[src/rtl/rr_decode_arbiter.sv]
// Four-requester round-robin arbiter with hold limit and enabled 2-to-4 grant decode; request-to-grant latency 1 edge.
// No backpressure: requests are level-sensitive, and a release always leaves one all-low turnaround cycle.
module rr_decode_arbiter #(
    parameter int MAX_HOLD = 4
) (
    input  logic       CLK,
    input  logic       RST,
    input  logic       EN,
    input  logic       REQ0,
    input  logic       REQ1,
    input  logic       REQ2,
    input  logic       REQ3,
    output logic       GNT0,
    output logic       GNT1,
    output logic       GNT2,
    output logic       GNT3,
    output logic [1:0] GNT_ID,
    output logic       GNT_VALID
);

    localparam logic [0:0] ST_IDLE  = 1'b0;
    localparam logic [0:0] ST_GRANT = 1'b1;
    localparam logic [7:0] HOLD_LIM = 8'(MAX_HOLD);

    logic [0:0] state_q, state_d;
    logic [1:0] ptr_q, ptr_d;
    logic [7:0] hcnt_q, hcnt_d;
    logic [1:0] gnt_id_q, gnt_id_d;
    logic       gnt_vld_q, gnt_vld_d;

    logic [3:0] req_vec;
    logic       pick_vld;
    logic [1:0] pick_id;
    logic [1:0] scan_idx;
    logic       release_now;

    assign req_vec = {REQ3, REQ2, REQ1, REQ0};

    // Search starts at the priority pointer and wraps, so the last winner is tried last.
    always_comb begin
        pick_vld = 1'b0;
        pick_id  = ptr_q;
        scan_idx = ptr_q;
        for (int k = 0; k < 4; k++) begin
            scan_idx = ptr_q + 2'(k);
            if (!pick_vld && req_vec[scan_idx]) begin
                pick_vld = 1'b1;
                pick_id  = scan_idx;
            end
        end
    end

    assign release_now = !req_vec[gnt_id_q] || !EN || (hcnt_q == HOLD_LIM);

    always_comb begin
        state_d   = state_q;
        ptr_d     = ptr_q;
        hcnt_d    = hcnt_q;
        gnt_id_d  = gnt_id_q;
        gnt_vld_d = gnt_vld_q;
        case (state_q)
            ST_IDLE: begin
                if (EN && pick_vld) begin
                    gnt_id_d  = pick_id;
                    gnt_vld_d = 1'b1;
                    hcnt_d    = 8'd1;
                    state_d   = ST_GRANT;
                end
            end
            ST_GRANT: begin
                // GNT_ID deliberately keeps its last value through the idle gap.
                if (release_now) begin
                    gnt_vld_d = 1'b0;
                    ptr_d     = gnt_id_q + 2'd1;
                    hcnt_d    = 8'd0;
                    state_d   = ST_IDLE;
                end else begin
                    hcnt_d    = hcnt_q + 8'd1;
                end
            end
            default: begin
                gnt_vld_d = 1'b0;
                hcnt_d    = 8'd0;
                state_d   = ST_IDLE;
            end
        endcase
    end

    always_ff @(posedge CLK) begin
        if (RST) begin
            state_q   <= ST_IDLE;
            ptr_q     <= 2'd0;
            hcnt_q    <= 8'd0;
            gnt_id_q  <= 2'd0;
            gnt_vld_q <= 1'b0;
        end else begin
            state_q   <= state_d;
            ptr_q     <= ptr_d;
            hcnt_q    <= hcnt_d;
            gnt_id_q  <= gnt_id_d;
            gnt_vld_q <= gnt_vld_d;
        end
    end

    assign GNT0      = gnt_vld_q & (gnt_id_q == 2'd0);
    assign GNT1      = gnt_vld_q & (gnt_id_q == 2'd1);
    assign GNT2      = gnt_vld_q & (gnt_id_q == 2'd2);
    assign GNT3      = gnt_vld_q & (gnt_id_q == 2'd3);
    assign GNT_ID    = gnt_id_q;
    assign GNT_VALID = gnt_vld_q;

endmodule

[config.mk]
export PLATFORM = ihp-sg13g2
export DESIGN_NAME = rr_decode_arbiter
export DESIGN_NICKNAME = d
export VERILOG_FILES = /design/src/rtl/rr_decode_arbiter.sv
export SDC_FILE = /design/constraint.sdc
export NUM_CORES = 1
export LEC_CHECK = 0
export BUFFER_PORTS_ARGS = -buffer_cell sg13g2_buf_4
export CORE_AREA = 18 18 81 84
export CTS_CLUSTER_SIZE = 6
export DETAILED_ROUTE_END_ITERATION = 12
export DIE_AREA = 0 0 99 102
export GPL_TIMING_DRIVEN = 0
export PLACE_DENSITY_LB_ADDON = 0.2
export SETUP_SLACK_MARGIN = 0.5
export SLEW_MARGIN = 20
export SYNTH_ARGS = -nofsm -noshare
export SYNTH_HDL_FRONTEND = slang
export SYNTH_SLANG_ARGS = --single-unit
export TNS_END_PERCENT = 30
[constraint.sdc]
create_clock -name CLK -period 1.4 [get_ports CLK]
set_clock_uncertainty 0.1 [all_clocks]
set_input_delay 0.14 -clock CLK [delete_from_list [all_inputs] [get_ports CLK]]
set_output_delay 0.14 -clock CLK [all_outputs]
set_load 0.03 [all_outputs]
======== Yosys cells after proc, flatten, opt, wreduce, memory -nomap -nowiden ========
Index checks and enable logic that the tools add are counted.
word-level totals
  bits in registers ....................... 14
  bits in latches ......................... 0
  RAM bits ................................ 0
  bits in read-only memories .............. 0
  bits of input ports ..................... 7
  output and inout bits ................... 7
  logic and storage cells ................. 67
  memories ................................ 0
operators by class
  $add $sub $neg .......................... 5
  multipliers ............................. 0
  divide/modulo/power cells ............... 0
  order comparisons ....................... 5
  equality and inequality tests ........... 6
  shift operators ......................... 0
  mux-type cells .......................... 26
  bitwise gates (word level) .............. 5
  reductions and logical operators ........ 15
operators by type and width
  kind                 count
  $mux 8               2
  $pmux 8 s2           1
  $lt 2x3->1 const B   5
  $mux 1               13
  $bmux 1 s2           5
  $add 8x1->8 const B  1
  $eq 8x3->1 const B   1
  $mux 2               3
  $reduce_and 2->1     3
  $logic_not 1->1      5
  $add 2x1->2 const B  2
  $add 2x2->2 const B  2
  $and 1x1->1          4
  $eq 2x2->1 const B   2
  $logic_and 1x1->1    4
  $pmux 1 s2           2
  $eq 2x1->1 const B   1
  $logic_not 2->1      1
  $logic_or 1x1->1     2
  $ne 2x1->1 const B   1
  $ne 2x2->1 const B   1
  $not 1->1            1

======== Depth between registers and ports, before layout ========
Gate-level depths: netlist of run 1.
  word-level depth ........................ 15
  depth in mapped cells ................... 7

======== Least setup slack after synthesis of run 1 ========
OpenSTA, ideal clock, no wires.
  path type ............................... reg2reg
  from .................................... reg gnt_id_q[1] (netlist: GNT_ID[1])
  to ...................................... reg hcnt_q[5]
  setup time .............................. 127 ps
  arrival time ............................ 978 ps
  setup slack ............................. 194 ps
  stages on the path, launching flop included .. 6
  path through ............................ dfrbpq_1 mux4_1 nand3_1 a21o_1 buf_8 nor3_2
between the ends
  longest elaborated chain between the ends .. 7
RTL lines
  what                           line  source
  from (decl)                    28    logic [1:0] gnt_id_q, gnt_id_d;
  from (signal assigned)         100   gnt_id_q <= gnt_id_d;
  $bmux 1 s2                     53    assign release_now = !req_vec[gnt_id_q] || !EN || (hcnt_q == HOLD_LIM);
  $mux 1 (implied by the code)   53
  $logic_not 1->1                53
  $logic_or 1x1->1 (2 in a row)  53
  $mux 8                         72    if (release_now) begin
  $pmux 8 s2                     61    case (state_q)
  to (signal assigned)           99    hcnt_q <= hcnt_d;
  to (decl)                      27    logic [7:0] hcnt_q, hcnt_d;
Every way passes these cells. The select of a mux whose other input is x is not followed.
A chain may end at the register's enable or synchronous reset.

======== Final worst setup path of run 1 ========
  from .................................... reg hcnt_q[0]
  to ...................................... reg hcnt_q[1]
between the ends
  longest elaborated chain between the ends .. 4
  elaborated cells between the ends (all ways) .. 5
  those cells by class .................... 1 x add/sub; 1 x eq/ne; 2 x mux; 1 x reduce/logical
RTL lines
  what                                                 line
  branches (longest 2 deep; another with $add 8x1->8)  n/a
  $mux 8 (*)                                           72
  $pmux 8 s2 (*)                                       61
Mark *: on every way between the ends.

==> run_results.csv, run 1 <==
group,metric,value,unit
run_status,outcome,"complete, no violations",
logic_synthesis,ys_ff_latch,14,
setup_path,cp-start-kind,"register",
placed_design,dpl_worst_slack,-0.133,ns
setup_path,cp_data_required_time,1.37,ns
floorplanning,core_area,0.00401,mm^2
setup_path,cp-end-kind,"register",
setup_path,crit_type,"reg -> reg",
clock_tree,cts.path.max_buffers,2,
routing,wl_metal2,1740,um
routing,dr_wl_metal3,1330,um
global_route,grt_overflow_total,0,
logic_synthesis,synth_top_area_share,41.7,%
routing,wirelength,3100,um
placed_design,dp_hpwl,2180,um
setup_path,cp.depth,11,
floorplanning,nWellTaps,0,
floorplanning,die_h,102,um
global_route,grt_pass1_wl,5030,um
logic_synthesis,synth-simple-area-share,30.9,%
finish,nNetsFinal,161,
global_route,antenna_found_initial,0,
setup_path,reg2reg_depth,11,
setup_path,path_common_cell,"buf_1",
timing,rsz0062_at_grt,"true",
finish,multi_input_area,871,um^2
global_route,grt_pass1_vias,843,
clock_tree,clock_tree.root_cell,"buf_2",
logic_synthesis,yosys.area.top_type,"dfrbpq_1",
power,p_int,0.711,mW
finish,instances_no_fill,153,
timing,period_minus_slack,1.27,ns
routing,drtIter0Drc,46,
routing,dr.pass1.iters,4,
power,comb_power_share,20.8,%
logic_synthesis,yosys_warnings,1,
floorplanning,io_pins,14,
timing,finalSetupViolCount,0,
worst_hold_path,hp-start,"RST",
setup_path,crit_path_max_incr_delay,0.20,ns
finish,diodes,0,
timing,finalWorstSetupSlack,0.129,ns
timing,hold_viol,0,
setup_path,crit_fanout,3,
routing,final_antenna_net_count,0,
power,seqPwrFrac,64.1,%
timing,fmax,787,MHz
global_route,grt_use_total,4.54,%
logic_synthesis,syn-cell-area,0.00165,mm^2
logic_synthesis,yosysSeqAreaShare,41.7,%
clock_tree,cts_tree,"done",
placed_design,io_buffers,13,
floorplanning,start_util,41.0,%
clock_tree,htreeDepth,1,
power,p_per_area,398,mW/mm^2
logic_synthesis,synth_comb_area_leader,"simple AND/OR/NAND/NOR gates",
timing,fin_crit_sh,90.8,%
routing,vias,842,
clock_tree,cts.sinks,14,
setup_path,cp-startpoint,"hcnt_q[0]",
timing,setup_tns,0,ns
timing,worst_pin_slew,0.178,ns
power,switching_share,20.3,%
timing,slew_headroom,92.9,%
routing,wl_metal4,41,um
global_route,grt_max_degree,9,
worst_hold_path,holdPathStages,3,
floorplanning,die_w,99,um
power,vdd_drop_max,0.00157,V
setup_path,path_cells,"buf_8 -> buf_16 -> nor4_2 -> nand4_1 -> buf_1 -> buf_1 -> buf_1 -> buf_1 -> nand4_1 -> a21o_1 -> a21oi_1",
floorplanning,die_area,0.0101,mm^2
logic_synthesis,yosys-top-cells-area,"dfrbpq_1 42%, a21oi_1 6.1%, nor2_1 5.7%",
finish,nFillCells,224,
worst_hold_path,hold_class,"in -> reg",
clock_tree,clk_pin_slew_worst_paths,0.08,ns
setup_path,path_buf_inv,6,
routing,via_per_inst,5.50,
logic_synthesis,synth_cell_type_count,30,
logic_synthesis,synth_compound_area_share,12.5,%
setup_path,crit_arrival,1.24,ns
logic_synthesis,synth_mux_area_share,4.52,%
finish,area_growth,36.2,%
setup_path,path_delay_family,"buffers and inverters",
setup_path,slowest_stage,"dfrbpq_1",
setup_path,rrSetupSlack,0.13,ns
clock_tree,numCtsBuffers,3,
power,power.switching,0.180,mW
finish,regArea,693,um^2
routing,drc_errors,0,
placed_design,gp_routability_congestion,0.528,
routing,route.detailed.wl_per_inst,20.3,um
logic_synthesis,synthCells,105,
job,max-cap-violations,0,
power,clkPwrFrac,15.1,%
timing,drv_fanout,0,
logic_synthesis,synth.avg_cell_area,15.7,um^2
finish,drive_gt1_share,26.1,%
clock_tree,clk-insertion-delay-late,0.18,ns
timing,holdWs,0.101,ns
timing,slew_violations,0,
placed_design,dp.cells,135,
finish,layout_common_cells,"14 x tiehi, 14 x buf_4, 13 x buf_1",
logic_synthesis,synth_xor_area_share,3.53,%
setup_path,r2r_start,"hcnt_q[0]",
floorplanning,rows,17,
power,p_leak,126,nW
power,p_total,0.891,mW
power groups by stage:
stage | logic, mW | registers [mW] | clock network, mW
after floorplan | 0.0877 | 0.584 | 0
after global placement | 0.133 | 0.582 | 0
after detailed placement | 0.141 | 0.582 | 0
after CTS | 0.173 | 0.569 | 0.140
after global routing | 0.201 | 0.571 | 0.153
final | 0.186 | 0.571 | 0.134
cell type report:
class / count / area share, %
flip-flops and latches: 14 / 30.9
plain buffers: 4 / 3.16
multi-input cells: 79 / 38.9
inverters: 7 / 1.70
repair buffers: 31 / 19.3
clock buffers: 4 / 1.54
tie cells: 14 / 4.53
registers in the layout, indices dropped and copies added (netlist names):
signal     count
state_q        1
hcnt_q         8
ptr_q          2
GNT_VALID      1
GNT_ID         2
layer usage:
metal | global-route usage (%) | part of all wire [%] | vias to the layer above
Metal1 | - | - | 460
Metal2 | 11.3 | 56 | 372
Metal5 | 0 | 0 | -
Metal4 | 0 | 1.3 | 0
Metal3 | 7.21 | 43 | 10
timing repair:
item                       4_1_cts  5_1_grt
hold endpoints to repair         2        0
setup endpoints to repair       18       18
setup buffers                    8        4
hold buffers                     2        0
pin swaps                        6        7
resized for setup               12        8
metrics by stage:
step | util [%] | cell area (um^2)
after CTS | 54.4 | 2180
after global placement | 48.2 | 1930
final | 55.9 | 2240
after floorplan | - | 1740
after global routing | 55.9 | 2240
after detailed placement | 48.9 | 1960
cell usage after synthesis, drive strengths merged:
cell,count
xor2,1
mux2,2
a21oi,12
nand4,3
tiehi,1
a21o,2
inv,7
or3,1
o21ai,6
dfrbpq,14
nor4,1
nand3,5
a22oi,1
nor2,13
nor2b,1
mux4,1
and3,3
and4,1
or4,1
nand2,3
or2,2
nand2b,8
buf,4
nor3,7
nand3b,2
xnor2,3
cell families (layout without fill, tap and decap cells):
family / after synthesis / after routing
AO/OA/AOI/OAI: 21 / 21
XOR/XNOR: 4 / 4
buffers and inverters: 11 / 46
flip-flops: 14 / 14
multiplexers: 3 / 3
other: 1 / 14
AND/OR/NAND/NOR: 51 / 51
path summary, 6_finish.rpt:
| path | endpoint |
|---|---|
| worst max register to register | hcnt_q[1] |
| worst min-delay path | ptr_q[0] |
| worst max-delay path | hcnt_q[1] |
| worst min register to register | ptr_q[1] |
worst min-delay path: stages:
cell and delay [ns]:
buf_4 0.08, nor2_1 0.03, mux2_1 0.10
(Power assumes the default switching activity.)
==> run 2: changes to the inputs <==
--- a/config.mk
+++ b/config.mk
@@ -12,6 +12,7 @@
 export DIE_AREA = 0 0 99 102
 export GPL_TIMING_DRIVEN = 0
 export PLACE_DENSITY_LB_ADDON = 0.2
+export RECOVER_POWER = 50
 export SETUP_SLACK_MARGIN = 0.5
 export SLEW_MARGIN = 20
 export SYNTH_ARGS = -nofsm -noshare
==> run 2 against run 1 <==
Effect of this change:
- worst hold slack better by 0.00089 ns
- first-iteration DRC count down 20%
- setup slack worse by 0.0046 ns
- non-clock buffer count unchanged
- sequential power about the same
- sequential cell count unchanged
- clock-buffer cell count unchanged
- critical path type unchanged
- register-to-register slack about the same
- sequential share of layout area up 0.39 points
- clock power about the same
- global-route usage unchanged
==> run_results.csv, run 2 (synthesis gave the netlist of run 1 again) <==
group,metric,value,unit
finish,nFillCells,230,
setup_path,crit_type,"reg -> reg",
finish,max_flop_register,"hcnt_q",
clock_tree,numCtsBuffers,3,
worst_hold_path,hold_class,"in -> reg",
run_status,outcome,"complete, no violations",
worst_hold_path,holdPathStages,3,
floorplanning,rows,17,
timing,worst_pin_slew,0.177,ns
timing,slew_headroom,92.9,%
floorplanning,core_area,0.00401,mm^2
setup_path,path_cells,"buf_8 -> buf_16 -> nor4_2 -> nand4_1 -> buf_1 -> buf_1 -> buf_1 -> buf_1 -> nand4_1 -> a21o_1 -> a21oi_1",
clock_tree,cts.path.max_buffers,2,
timing,hold_viol,0,
timing,finalSetupViolCount,0,
global_route,grtUsagemetal4,0,%
finish,largest_reg_flops,8,
setup_path,crit_path_max_incr_delay,0.20,ns
setup_path,crit_fanout,3,
timing,drv_fanout,0,
setup_path,cp-end-kind,"register",
timing,period_minus_slack,1.28,ns
clock_tree,clock_tree.root_cell,"buf_2",
finish,final_common_cell,"buf_1",
timing,slew_violations,0,
power,comb_power_share,20.4,%
global_route,grt_overflow_total,0,
setup_path,cp-start-kind,"register",
floorplanning,die_w,99,um
power,p_per_area,402,mW/mm^2
global_route,grt_max_degree,9,
setup_path,cp_data_required_time,1.37,ns
floorplanning,die_area,0.0101,mm^2
routing,drtIter0Drc,37,
power,switching_share,20.3,%
floorplanning,io_pins,14,
timing,holdWs,0.102,ns
finish,area_growth,33.4,%
routing,via_per_inst,5.50,
timing,rsz0062_at_grt,"true",
routing,dr.pass1.iters,4,
global_route,grt_use_total,4.54,%
placed_design,io_buffers,13,
floorplanning,start_util,41.0,%
global_route,grtUsagemetal3,7.21,%
routing,vias,842,
clock_tree,htreeDepth,1,
clock_tree,clk_pin_slew_worst_paths,0.08,ns
setup_path,slowest_stage,"dfrbpq_1",
power,clkPwrFrac,15.1,%
power,p_total,0.884,mW
power,seqPwrFrac,64.4,%
setup_path,crit_arrival,1.25,ns
finish,postLayoutCellArea,0.00220,mm^2
clock_tree,cts.sinks,14,
routing,route.detailed.wl_per_inst,20.4,um
timing,fmax,784,MHz
routing,final_antenna_net_count,0,
power,p_int,0.704,mW
global_route,busiest_layer,"Metal2",
global_route,grt_pass1_vias,843,
power,power.switching,0.179,mW
floorplanning,nWellTaps,0,
global_route,antenna_found_initial,0,
floorplanning,die_h,102,um
global_route,metal2_usage,11.3,%
finish,diodes,0,
clock_tree,clk-insertion-delay-late,0.18,ns
clock_tree,cts_tree,"done",
setup_path,reg2reg_depth,11,
global_route,grt_pass1_wl,5030,um
placed_design,place_area,0.00196,mm^2
timing,fin_crit_sh,91.1,%
finish,layout_common_cells,"18 x buf_1, 14 x tiehi, 13 x dfrbpq_1",
job,max-cap-violations,0,
placed_design,gp_routability_congestion,0.528,
setup_path,path_common_cell,"buf_1",
power,vdd_drop_max,0.00155,V
placed_design,dp_hpwl,2180,um
routing,wirelength,3120,um
power,p_leak,126,nW
finish,nNetsFinal,161,
finish,drive_gt1_share,20.3,%
routing,drc_errors,0,
-- run 2: changes by cell type in the layout (fill, tap and decap cells not counted) --
cell | before | now
nor2_2 | 4 | 3
dfrbpq_1 | 10 | 13
dfrbpq_2 | 4 | 1
buf_4 | 14 | 9
buf_1 | 13 | 18
nor2_1 | 9 | 10
-- run 2: layout make-up --
class	instances	area (um^2)	share of cell area (%)
Buffer	4	70.8	3.22
Clock buffer	4	34.5	1.57
Inverter	7	38.1	1.74
Multi-Input combinational cell	79	867	39.5
Sequential cell	14	688	31.3
Tie cell	14	102	4.63
Timing Repair Buffer	31	396	18.0
-- run 2: critical path: cells and delay by family, from the launching register on --
family	cells	cell delay (ns)
DFF	1	0.20
buffers and inverters	6	0.46
and+or+nand+nor	3	0.29
AOI/OAI and AO/OA	2	0.12
-- run 2: layer usage --
layer | vias up | share of wire (%) | routed length [um]
Metal4 | 0 | 1.1 | 33
Metal3 | 6 | 43 | 1350
Metal5 | - | 0 | 0
Metal1 | 462 | - | -
Metal2 | 374 | 56 | 1730
-- run 2: per-stage QoR --
stage	setup slack, ns	std cells	utilization (%)	setup TNS (ns)
finish	0.124	153	54.8	0
global route	0.00613	153	54.8	0
CTS	0.125	149	54.4	0
detailed placement	-0.133	135	48.9	-0.998
global placement	0.215	131	48.2	0
floorplan	0.314	118	-	0
-- run 2: worst paths after layout --
| path | start | endpoint | slack (ns) |
|---|---|---|---|
| worst min register to register | ptr_q[1] | ptr_q[1] | 0.24 |
| worst max register to register | hcnt_q[0] | hcnt_q[1] | 0.12 |
| worst min-delay path | RST | ptr_q[0] | 0.10 |
| worst max-delay path | hcnt_q[0] | hcnt_q[1] | 0.12 |
-- run 2: repair_timing --
action	4_1_cts	5_1_grt
endpoints found under the setup margin	18	18
pin swaps	6	7
hold buffers	2	0
hold endpoints to repair	2	0
resized for setup	12	8
setup buffers	8	4
-- run 2: power groups by stage --
stage               clock, mW  sequential [mW]  combinational (mW)
global placement            0            0.582               0.133
floorplan                   0            0.584              0.0877
global route            0.153            0.569               0.196
CTS                     0.140            0.569               0.173
finish                  0.134            0.569               0.181
detailed placement          0            0.582               0.141
==> run 3: changes to the inputs <==
--- a/config.mk
+++ b/config.mk
@@ -6,14 +6,13 @@
 export NUM_CORES = 1
 export LEC_CHECK = 0
 export BUFFER_PORTS_ARGS = -buffer_cell sg13g2_buf_4
-export CORE_AREA = 18 18 81 84
+export CORE_AREA = 17 17 80 83
 export CTS_CLUSTER_SIZE = 6
 export DETAILED_ROUTE_END_ITERATION = 12
-export DIE_AREA = 0 0 99 102
+export DIE_AREA = 0 0 97 100
 export GPL_TIMING_DRIVEN = 0
 export PLACE_DENSITY_LB_ADDON = 0.2
 export RECOVER_POWER = 50
-export SETUP_SLACK_MARGIN = 0.5
 export SLEW_MARGIN = 20
 export SYNTH_ARGS = -nofsm -noshare
 export SYNTH_HDL_FRONTEND = slang
==> constraint.sdc (replaced) <==
create_clock -name CLK -period 1.4 [get_ports CLK]
set_clock_uncertainty 0.1 [all_clocks]
set_input_delay 0 -clock CLK [delete_from_list [all_inputs] [get_ports CLK]]
set_output_delay 0 -clock CLK [all_outputs]
set_load 0.03 [all_outputs]
==> run 3 against run 2 <==
Effect of this change:
- sequential power about the same
- die area fell by 3.9%
- cell count down 4.6%
- design area down 7.4%
- register-to-register slack worse by 0.04 ns
- clock power is 7% lower
- fmax decreased by 3.1%
- critical path depth decreased by 2
- utilization fell by 0.86 points
- global-route usage about the same
- sequential cell count stayed put
- largest power group unchanged
==> run_results.csv, run 3 (synthesis gave the netlist of run 1 again) <==
group,metric,value,unit
setup_path,cp-start-kind,"register",
setup_path,path_cells,"buf_8 -> buf_4 -> nor4_2 -> nand4_1 -> nand3_1 -> a21o_1 -> buf_8 -> buf_4 -> nor3_2",
placed_design,place_area,0.00196,mm^2
routing,dr.pass1.iters,4,
floorplanning,io_pins,14,
global_route,antenna_found_initial,0,
routing,drc_errors,0,
timing,rsz0062_at_grt,"false",
clock_tree,htreeDepth,1,
clock_tree,numCtsBuffers,3,
floorplanning,rows,16,
timing,drv_fanout,0,
finish,largest_reg_flops,8,
floorplanning,die_h,100,um
finish,nFillCells,217,
timing,fmax,759,MHz
clock_tree,cts.path.max_buffers,2,
finish,multi_input_area,846,um^2
finish,final_common_cell,"buf_1",
placed_design,dpl_worst_slack,-0.150,ns
finish,postLayoutCellArea,0.00203,mm^2
timing,fin_crit_sh,94.1,%
finish,instances_no_fill,146,
finish,drive_gt1_share,13.7,%
placed_design,io_buffers,13,
setup_path,crit_fanout,8,
clock_tree,clk_pin_slew_worst_paths,0.08,ns
timing,hold_viol,0,
routing,route.detailed.wl_per_inst,19.5,um
floorplanning,core_area,0.00377,mm^2
floorplanning,die_area,0.00970,mm^2
routing,wirelength,2850,um
routing,via_per_inst,5.79,
floorplanning,start_util,43.6,%
floorplanning,die_w,97,um
finish,regArea,686,um^2
global_route,grt_max_degree,9,
job,max-cap-violations,0,
global_route,grt_overflow_total,0,
timing,period_minus_slack,1.32,ns
timing,slew_violations,0,
finish,diodes,0,
placed_design,dp.cells,135,
setup_path,crit_path_max_incr_delay,0.20,ns
run_status,outcome,"complete, no violations",
routing,final_antenna_net_count,0,
clock_tree,cts.sinks,14,
placed_design,dp_hpwl,2120,um
timing,finalSetupViolCount,0,
routing,drtIter0Drc,81,
setup_path,cp-end-kind,"register",
finish,fin_util,53.9,%
power,p_per_area,412,mW/mm^2
timing,worst_pin_slew,0.328,ns
setup_path,crit_arrival,1.27,ns
setup_path,rrSetupSlack,0.08,ns
setup_path,crit_type,"reg -> reg",
clock_tree,clk-insertion-delay-late,0.18,ns
placed_design,gp_routability_congestion,0.449,
power,p_total,0.839,mW
power,vdd_drop_max,0.00228,V
global_route,grt_use_total,4.49,%
clock_tree,clock_tree.root_cell,"buf_2",
clock_tree,cts_tree,"done",
finish,max_flop_register,"hcnt_q",
power,p_leak,119,nW
finish,nNetsFinal,155,
global_route,grt_pass1_vias,825,
setup_path,slowest_stage,"dfrbpq_1",
setup_path,cp_data_required_time,1.36,ns
floorplanning,nWellTaps,0,
timing,slew_headroom,86.9,%
routing,vias,845,
worst_hold_path,hold_class,"in -> reg",
finish,layout_common_cells,"15 x buf_1, 14 x dfrbpq_1, 14 x tiehi",
global_route,grt_pass1_wl,4690,um
timing,finalWorstSetupSlack,0.0828,ns
finish,area_growth,23.6,%
-- run 3: cell count changes in the layout (fill, tap and decap cells not counted) --
cell / change
buf_2: -2
a21oi_2: -2
dfrbpq_2: -1
dfrbpq_1: +1
buf_1: -3
dlygate4sd3_1: +1
buf_8: -1
nor2_1: +3
buf_16: -2
nor2_2: -3
a21oi_1: +2
-- run 3: cell type report --
type	count	share of cell area [%]
plain buffers	4	3.39
clock buffers	3	1.34
inverters	7	1.87
multi-input cells	79	41.6
flip-flops and latches	14	33.7
tie cells	14	5.00
repair buffers	25	13.1
-- run 3: stage by stage --
stage / TNS [ns] / hold slack, ns
finish: 0 / 0.0562
global route: 0 / 0.0384
CTS: 0 / 0.0506
detailed placement: -1.11 / 0.0579
global placement: 0 / 0.0618
floorplan: 0 / -0.0473
-- run 3: per-layer routing --
| metal | share of wire (%) | wire [um] | vias up | global-route usage [%] |
|---|---|---|---|---|
| Metal1 | - | - | 444 | - |
| Metal3 | 43 | 1210 | 14 | 6.84 |
| Metal2 | 55 | 1580 | 387 | 11.9 |
| Metal4 | 2.1 | 59 | 0 | 0 |
| Metal5 | 0 | 0 | - | 0 |
-- run 3: critical path: cells and delay by family (launching register included) --
family	cells	cell delay [ns]
buffers and inverters	4	0.35
AO/OA/AOI/OAI	1	0.14
flip-flops	1	0.20
AND/OR/NAND/NOR	4	0.42
-- run 3: power by group --
part           internal [mW]  switching, mW  total (mW)
sequential             0.556         0.0105       0.567
clock                 0.0434         0.0817       0.125
combinational         0.0692         0.0777       0.147
-- run 3: worst paths after layout --
| check | end | from | depth (start not counted) |
|---|---|---|---|
| setup / recovery | hcnt_q[5] | hcnt_q[0] | 9 |
| hold / removal | GNT_ID[1] | REQ3 | 4 |
| setup reg to reg | hcnt_q[5] | hcnt_q[0] | 9 |
| hold reg to reg | GNT_VALID | GNT_VALID | 2 |
-- run 3: repair_timing --
| action | 4_1_cts | 5_1_grt |
|---|---|---|
| hold endpoints to repair | 6 | 0 |
| hold buffers | 3 | 0 |
| setup buffers | 5 | 0 |
| resized for setup | 2 | 2 |
| pin swaps | 2 | 2 |
| endpoints found under the setup margin | 8 | 9 |
